$ cat config.mk
export PLATFORM = asap7
export DESIGN_NAME = order_translate_gen
export DESIGN_NICKNAME = d
export VERILOG_FILES = /design/src/rtl/order_translate_gen.sv
export SDC_FILE = /design/constraint.sdc
export NUM_CORES = 1
export LEC_CHECK = 0
export ABC_AREA = 1
export BUFFER_PORTS_ARGS = -buffer_cell BUFx2_ASAP7_75t_R
export CAP_MARGIN = 25
export CORE_ASPECT_RATIO = 0.75
export CORE_MARGIN = 1
export CORE_UTILIZATION = 53
export CORNER = TC
export CTS_CLUSTER_DIAMETER = 30
export CTS_CLUSTER_SIZE = 14
export DETAILED_ROUTE_END_ITERATION = 6
export GPL_ROUTABILITY_DRIVEN = 1
export GPL_TIMING_DRIVEN = 0
export PLACE_DENSITY = 0.8
export SETUP_SLACK_MARGIN = 5.0
export SKIP_CTS_REPAIR_TIMING = 1
export SYNTH_ARGS = -nofsm -noshare
export SYNTH_HDL_FRONTEND = slang
export SYNTH_SLANG_ARGS = --single-unit
$ cat constraint.sdc
# times in ps, capacitances in fF
create_clock -name clk -period 240 [get_ports clk]
set_clock_uncertainty 15 [all_clocks]
set_input_delay 24 -clock clk [delete_from_list [all_inputs] [get_ports clk]]
set_output_delay 24 -clock clk [all_outputs]
set_load 1 [all_outputs]
$ cat src/rtl/order_translate_gen.sv
// Order-to-address translator: N_CH order indices per beat become a bank index
// (digit sum or XOR fold) and a memory address (order >> DELTA) through an N_DIGITS-deep pipeline.
module order_translate_gen #(
  parameter int D_WIDTH  = 32,
  parameter int DIGIT_W  = 4,
  parameter int N_DIGITS = 4,
  parameter int DELTA    = 4,
  parameter int MA_WIDTH = 12,
  parameter int N_CH     = 2,
  parameter int L_WIDTH  = 3
) (
  input  logic                     clk,
  input  logic                     rst,
  input  logic [N_CH*D_WIDTH-1:0]  order_in,
  input  logic                     in_valid,
  output logic                     in_ready,
  input  logic                     bank_mode,
  input  logic                     done_in,
  input  logic [L_WIDTH-1:0]       l_in,
  output logic [N_CH*MA_WIDTH-1:0] ma_out,
  output logic [N_CH*DIGIT_W-1:0]  bn_out,
  output logic                     out_valid,
  input  logic                     out_ready,
  output logic                     done_out,
  output logic [L_WIDTH-1:0]       l_out,
  output logic [15:0]              xfer_cnt
);

  localparam int LAST = N_DIGITS - 1;

  logic               valid_reg [N_DIGITS];
  logic               mode_reg  [N_DIGITS];
  logic               done_reg  [N_DIGITS];
  logic [L_WIDTH-1:0] l_reg     [N_DIGITS];
  logic [D_WIDTH-1:0] order_reg [N_DIGITS][N_CH];
  logic [DIGIT_W-1:0] acc_reg   [N_DIGITS][N_CH];
  logic [15:0]        cnt_reg;
  logic               stall;

  function automatic logic [DIGIT_W-1:0] fold(input logic [DIGIT_W-1:0] acc,
                                               input logic [DIGIT_W-1:0] digit,
                                               input logic               xor_mode);
    // Add carry falls off the DIGIT_W-bit result, giving the mod-radix sum.
    return xor_mode ? (acc ^ digit) : (acc + digit);
  endfunction

  assign stall    = valid_reg[LAST] && !out_ready;
  assign in_ready = !stall;

  always_ff @(posedge clk or negedge rst) begin
    if (!rst) begin
      for (int s = 0; s < N_DIGITS; s++) begin
        valid_reg[s] <= 1'b0;
        mode_reg[s]  <= 1'b0;
        done_reg[s]  <= 1'b0;
        l_reg[s]     <= '0;
        for (int c = 0; c < N_CH; c++) begin
          order_reg[s][c] <= '0;
          acc_reg[s][c]   <= '0;
        end
      end
      cnt_reg <= '0;
    end else begin
      if (!stall) begin
        valid_reg[0] <= in_valid;
        mode_reg[0]  <= bank_mode;
        done_reg[0]  <= done_in;
        l_reg[0]     <= l_in;
        for (int c = 0; c < N_CH; c++) begin
          order_reg[0][c] <= order_in[c*D_WIDTH +: D_WIDTH];
          acc_reg[0][c]   <= order_in[c*D_WIDTH +: DIGIT_W];
        end
        for (int s = 1; s < N_DIGITS; s++) begin
          valid_reg[s] <= valid_reg[s-1];
          mode_reg[s]  <= mode_reg[s-1];
          done_reg[s]  <= done_reg[s-1];
          l_reg[s]     <= l_reg[s-1];
          for (int c = 0; c < N_CH; c++) begin
            order_reg[s][c] <= order_reg[s-1][c];
            acc_reg[s][c]   <= fold(acc_reg[s-1][c],
                                    order_reg[s-1][c][s*DIGIT_W +: DIGIT_W],
                                    mode_reg[s-1]);
          end
        end
      end
      if (valid_reg[LAST] && out_ready) begin
        cnt_reg <= done_reg[LAST] ? 16'd0 : cnt_reg + 16'd1;
      end
    end
  end

  genvar gi;
  generate
    for (gi = 0; gi < N_CH; gi++) begin : g_ch
      // Zero-extend before shifting so a wide MA_WIDTH reads zeros past the order's MSB.
      assign ma_out[gi*MA_WIDTH +: MA_WIDTH] = valid_reg[LAST]
          ? MA_WIDTH'({{MA_WIDTH{1'b0}}, order_reg[LAST][gi]} >> DELTA) : '0;
      assign bn_out[gi*DIGIT_W +: DIGIT_W] = valid_reg[LAST] ? acc_reg[LAST][gi] : '0;
    end
  endgenerate

  assign out_valid = valid_reg[LAST];
  assign done_out  = valid_reg[LAST] && done_reg[LAST];
  assign l_out     = valid_reg[LAST] ? l_reg[LAST] : '0;
  assign xfer_cnt  = cnt_reg;

endmodule

Word-level counts from Yosys, hierarchy flattened
Index checks and enable logic that the tools add are counted.
- $add $sub $neg: 7
- multiplexer cells: 12
- bitwise gates (word level): 6
- reduce and logical (&&, ||, !) cells: 5
- operators with widths (kind ; count):
    two-way mux 4 bit ; 8
    adder 4 bit ; 6
    two-way mux 12 bit ; 2
    XOR 4 bit ; 6
    adder 16 x 1 -> 16 bit (second input constant) ; 1
    two-way mux 16 bit ; 1
    logical AND 1 bit ; 3
    two-way mux 3 bit ; 1
    logical NOT 1 bit ; 2
- register bits: 199
- input bits: 73
- output and inout port bits: 54
- logic and storage cells: 62

Depth between registers and ports, before layout
Gate-level depths: netlist of the first run.
- depth in word-level cells: 3
- gate-level depth with buffers: 8
- depth with buffers taken out: 8

Least setup slack after synthesis of the first run
Ideal clock, no wire load.
- path kind: flip-flop to flip-flop
- from: register cnt_reg[2] (netlist: xfer_cnt[2])
- to: register cnt_reg[10] (netlist: xfer_cnt[10])
- library setup time: 21.1 ps
- data arrival time: 210.2 ps
- required time: 203.9 ps
- path slack: -6.4 ps
- stages on the path, launching flop included: 8
- path buffers: 0
- path through: DFFASRHQNx1 > NOR2x1 > NAND2x1 > NOR2x1 > NAND2x1 > NOR2x1 > AND2x2 > NOR2x1
- cells in the longest elaborated chain, start to end: 2
- ends and longest elaborated chain (element ; RTL line ; text):
    start, declared ; 37 ; logic [15:0] cnt_reg;
    start signal, assigned ; 87 ; cnt_reg <= done_reg[LAST] ? 16'd0 : cnt_reg + 16'd1;
    adder 16 x 1 -> 16 bit ; 87 ;
    two-way mux 16 bit ; 87 ;
No other way between the ends.
A chain may end at the register's enable or synchronous reset.

Worst setup path in the final report of the first run
- from: register valid_reg (netlist bit out_valid)
- to: output port in_ready
- cells in the longest elaborated chain, start to end: 2
- ends and longest elaborated chain (element ; RTL line ; text):
    start, declared ; 31 ; logic valid_reg [N_DIGITS];
    start signal, assigned by index ; 74 ; valid_reg[s] <= valid_reg[s-1];
    logical AND 1 bit ; 47 ; assign stall = valid_reg[LAST] && !out_ready;
    logical NOT 1 bit ; -- ;
    end, declared ; 16 ; output logic in_ready,
No other way between the ends.

==> impl_metrics.toml, run 1 <==
[status]
status = "finished, violations left"
violations = "negative setup slack"

[worst_setup_path]
r2r_start = "out_valid"
crit_fanout = 7
reg2reg_depth = 8
critPathLaunchType = "register"
reg2reg_slack_ps = -34
required_ps = 201
end_kind = "primary output"
crit_arrival_ps = 261
crit_type = "reg2out"
r2r_end = "xfer_cnt[12]"

[global_routing]
globalRoute.busiestLayer = "M2"
grt_usage = 0.1028
grt_pass1_vias = 7280
m4_usage = 0.03753
m3_usage = 0.1913
grt_max_degree = 64
use_m2 = 0.2578
overflow = 0
grt_pass1_wl_um = 3793

[power]
ir_worst_vdd_uv = 10900
pwr-share-comb = 0.505
switching_share = 0.3714
finalPower_mw = 4.789
p_leak_nw = 138.7
internal_power_mw = 3.010
p_per_area_mw_per_mm2 = 27210
p_seq_frac = 0.342
netSwitchingPower_mw = 1.779
p_clk_frac = 0.153

[timing]
whs_ps = 8.448
rsz0062_at_grt = "yes"
tightest_slew_ps = 234.4
slew_viol_final = 0
hold_violations = 0
fin_crit_ps = 300.0
finalCritPeriodShare = 1.250
fin_ws_ps = -59.95
setup_viol = 174
slew_headroom = 0.2674
fmax_ghz = 3.334

[floorplanning]
core-area_um2 = 224.6
initial_core_util = 0.5350
die_area_um2 = 291.6
rows = 48
ios = 127
fp.dieH_um = 15.04
die_w_um = 19.39

[finish]
n_antenna_cell = 0
finalNetCount = 1382
drive_above_1_share = 0.4032
final_cells = 1418
utilization = 0.7833
syn_to_final_growth_pct = 46.40
largest_reg_flops = 104

[logic_synthesis]
synthArstFlopShare = 1.000
yosys-top-cells-area = "DFFASRHQNx1 53%, NOR2x1 12%, AO21x1 11%"
ys.flop_type = "DFFASRHQNx1"
synth_common_cells = "167 x DFFASRHQNx1, 164 x NOR2x1, 145 x AO21x1, 69 x OAI21x1, 47 x INVx1"
yosysSeqAreaShare = 0.5267
yosys_warnings = 1
synth_area_um2 = 120.2
yosys.area.top_type = "DFFASRHQNx1"
yosysTopAreaCellShare = 0.5267
synth.most_common_cell = "DFFASRHQNx1"
syn_area_per_cell_um2 = 0.1543
synth_seq_cells = 167
syn_inst = 779
synthDistinctLibCells = 29

[placed_design]
dp_slack_ps = -36.31
place_congestion = 0.5721
placedCellCount = 1137
io_buffers = 94
hpwlAfterDp_um = 1788

[clock_tree]
cts.sinks = 167
clockBufferDepth = 2
cts_tree = "done"
clock-root-buffer = "BUFx4"
clk_pin_slew_ps = 20
cts_buffers = 17
clock_latency_ps = 88
htreeDepth = 4

[detailed_routing]
via_per_inst = 6.808
drtIter0Drc = 233
firstDrtPassIters = 4
ant_nets = 0
wl_per_cell_um = 2.301
routed_wl_um = 3263
vias = 9654
drcViolationCount = 0

[flow_run]
cap_violations = 0

[worst_hold_path]
holdPathEnd = "order_reg[193]"
hold_depth = 6
hold_class = "in2reg"
hp-start = "order_in[33]"
[worst max-delay path, stage by stage (launching register included)]
cell	delay, ps
DFFASRHQNx1	62
BUFx6f	28
INVx8	11
NAND2x2	11
BUFx6f	22
BUFx12f	21
BUFx6f	16
[logic make-up after synthesis]
kind of cell | after synthesis | share of synthesized area
buffers and inverters | 97 | 0.05082
DFF | 167 | 0.5267
xor gates and xnor gates | 32 | 0.04270
other | 1 | 0.0003639
AOI/OAI and AO/OA | 236 | 0.1957
and+or+nand+nor | 246 | 0.1838
[power by group through the flow]
stage | sequential, mW | clock [mW] | combinational, mW
after floorplan | 1.57 | 0 | 1.39
after global placement | 1.62 | 0 | 1.66
after detailed placement | 1.62 | 0 | 1.68
after CTS | 1.60 | 0.729 | 1.69
after global routing | 1.66 | 0.755 | 2.50
final | 1.64 | 0.731 | 2.42
[how the worst max path moves through the flow]
stage                     cells past startpoint  slack (ps)         from           end
final                                         6         -60    out_valid      in_ready
after global routing                          6         -67    out_valid      in_ready
after CTS                                     6        -131    out_valid      in_ready
after detailed placement                      6         -36    out_valid      in_ready
after global placement                        1        -101          rst      l_reg[9]
after floorplan                               7          -6  xfer_cnt[2]  xfer_cnt[10]
[routing by layer]
metal,wire [um],up-vias
M1,-,3416
M2,1066,5251
M3,1635,903
M4,491,84
M5,69,0
M6,0,0
M7,0,-
[final cells by class]
cell class / count / area (um2)
fill: 867 / 48.68
clock buffer: 25 / 4.622
inverter: 51 / 2.552
timing repair buffer: 345 / 32.94
buffer: 46 / 8.544
sequential: 167 / 63.31
multi-input combinational: 514 / 53.20
tap: 96 / 2.799
tie: 167 / 7.305
clock inverter: 7 / 0.6998
[layout by cell type (no fill, tap or decap), types with 3 or more instances in the layout]
cell,synthesis,routed
NAND3x1,3,3
INVx6,0,3
OAI22x1,6,6
INVx2,3,10
INVx4,1,3
NAND2x2,1,4
BUFx6f,2,25
XNOR2x2,6,6
OR3x1,9,9
AND3x1,11,11
AND2x2,18,17
OA21x2,3,3
BUFx8,0,4
BUFx2,34,227
BUFx10,0,18
BUFx12f,0,47
BUFx3,5,86
AO21x1,145,145
TIEHIx1,1,167
BUFx4f,5,5
OAI21x1,69,69
AOI21x1,10,10
NOR2x2,2,38
DFFASRHQNx1,167,167
INVx1,47,39
NAND2x1,34,31
NOR2x1,164,128
XOR2x2,26,26
[through the flow]
| step | setup TNS (ps) | area, um2 |
|---|---|---|
| floorplan | -6.356 | 127.6 |
| global placement | -17668 | 137.3 |
| detailed placement | -3133 | 138.2 |
| CTS | -7005 | 143.5 |
| global route | -5171 | 176.0 |
| finish | -4412 | 176.0 |
Power figures use the tool's default switching activity.
==> run 2, diff against run 1 <==
- CORE_UTILIZATION: 53 -> 60
- PLACE_DENSITY: 0.8 -> 0.85
- clock period: 240 -> 360 ps (I/O delays scaled with it)
==> run 2 against run 1 <==
Net effect:
- the run now ends clean
- critical path depth shrank 1
- utilization shrank 1.6 points
- wire length shrank 22%
- critical endpoint unchanged
- largest power group unchanged
- critical path type unchanged
- design area shrank 14%
- non-clock buffer count shrank 129
==> impl_metrics.toml, run 2 (synthesis gave the netlist of run 1 again) <==
[floorplanning]
die_w_um = 18.34
ios = 127
rows = 45
core-area_um2 = 198.1
fp.dieH_um = 14.26
die_area_um2 = 261.5
initial_core_util = 0.6066

[timing]
finalCritPeriodShare = 0.9669
rsz0062_at_grt = "yes"
setup_tns_ps = 0
setup_viol = 0
tightest_slew_ps = 143.4
fmax_ghz = 2.873
slew_headroom = 0.5519
slew_viol_final = 0
fin_crit_ps = 348.1
hold_violations = 0

[flow_run]
cap_violations = 0

[worst_setup_path]
reg2reg_slack_ps = 77
crit_fanout = 19
critPathLaunchType = "register"
r2r_start = "out_valid"
crit_path_start = "out_valid"
end_kind = "primary output"
r2r_end = "order_reg[139]"
reg2reg_depth = 6
crit_arrival_ps = 297
required_ps = 309
crit_type = "reg2out"

[global_routing]
grt_max_degree = 72
globalRoute.busiestLayer = "M2"
overflow = 0
grt_pass1_wl_um = 3730
grt_usage = 0.1104
grt_pass1_vias = 7347
m3_usage = 0.2087
use_m2 = 0.2755
m4_usage = 0.03582

[detailed_routing]
routed_wl_um = 2543
wl_per_cell_um = 1.984
drtIter0Drc = 190
firstDrtPassIters = 4
ant_nets = 0
via_per_inst = 6.708
vias = 8600
drcViolationCount = 0

[placed_design]
place_congestion = 0.5800
io_buffers = 94
hpwlAfterDp_um = 1760
place_area_um2 = 137.9

[finish]
stdcell_area_um2 = 151.9
final_common_cell = "BUFx2"
nFillCells = 900
drive_above_1_share = 0.2970
syn_to_final_growth_pct = 26.41
n_antenna_cell = 0
mostFrequentLayoutCells = "245 x BUFx2, 167 x DFFASRHQNx1, 167 x TIEHIx1"
largest_reg_flops = 104
finalNetCount = 1253

[clock_tree]
cts_tree = "done"
clock-root-buffer = "BUFx4"
clk_pin_slew_ps = 16
htreeDepth = 4
clockBufferDepth = 2
cts_buffers = 17
clock_latency_ps = 86
cts.sinks = 167

[power]
pwr-share-comb = 0.435
ir_worst_vdd_uv = 8094
p_clk_frac = 0.169
netSwitchingPower_mw = 1.028
internal_power_mw = 1.682
p_per_area_mw_per_mm2 = 17840
p_leak_nw = 97.45
switching_share = 0.3792
p_seq_frac = 0.396

[worst_hold_path]
hold_class = "in2async"

[status]
status = "completed"
run 2: worst max-delay path, stage by stage (launching register included):
cell and delay (ps):
DFFASRHQNx1 58, BUFx6f 26, INVx4 17, NAND2x2 29
BUFx4f 43, BUFx2 32
run 2: power groups by stage:
| stage | clock network [mW] | registers (mW) | logic, mW |
|---|---|---|---|
| global route | 0.475 | 1.09 | 1.23 |
| floorplan | 0 | 1.05 | 0.922 |
| detailed placement | 0 | 1.08 | 1.11 |
| finish | 0.459 | 1.07 | 1.18 |
| CTS | 0.459 | 1.07 | 1.12 |
| global placement | 0 | 1.08 | 1.09 |
run 2: area by class of cell:
cell class | instances | area (um2) | share of cell area
inverter | 51 | 2.318 | 0.01526
tap | 90 | 2.624 | 0.01727
sequential | 167 | 63.31 | 0.4167
buffer | 45 | 3.878 | 0.02553
clock inverter | 9 | 1.006 | 0.006621
clock buffer | 22 | 4.170 | 0.02744
timing repair buffer | 217 | 16.59 | 0.1092
multi-input combinational | 514 | 50.74 | 0.3339
tie | 167 | 7.305 | 0.04808
run 2: worst max path at each step:
| stage | to |
|---|---|
| after global placement | order_reg[8] |
| after floorplan | xfer_cnt[10] |
| after detailed placement | in_ready |
| after CTS | in_ready |
| final | in_ready |
| after global routing | in_ready |
run 2: stage by stage:
step	instances	setup WS, ps	hold WS [ps]	utilization	total power, mW
2_1_floorplan	945	113.6	-0.1627	-	1.969
3_3_place_gp	1129	18.59	40.94	0.6911	2.171
3_5_place_dp	1131	77.00	30.42	0.6957	2.196
4_1_cts	1162	-14.59	-61.46	0.7219	2.646
5_1_grt	1282	3.000	1.760	0.7668	2.795
6_report	1282	11.91	4.427	0.7668	2.710
run 2: layer usage:
layer	vias up	wire [um]
M6	0	0
M2	4681	867
M7	-	0
M4	77	343
M1	3157	-
M3	685	1277
M5	0	55
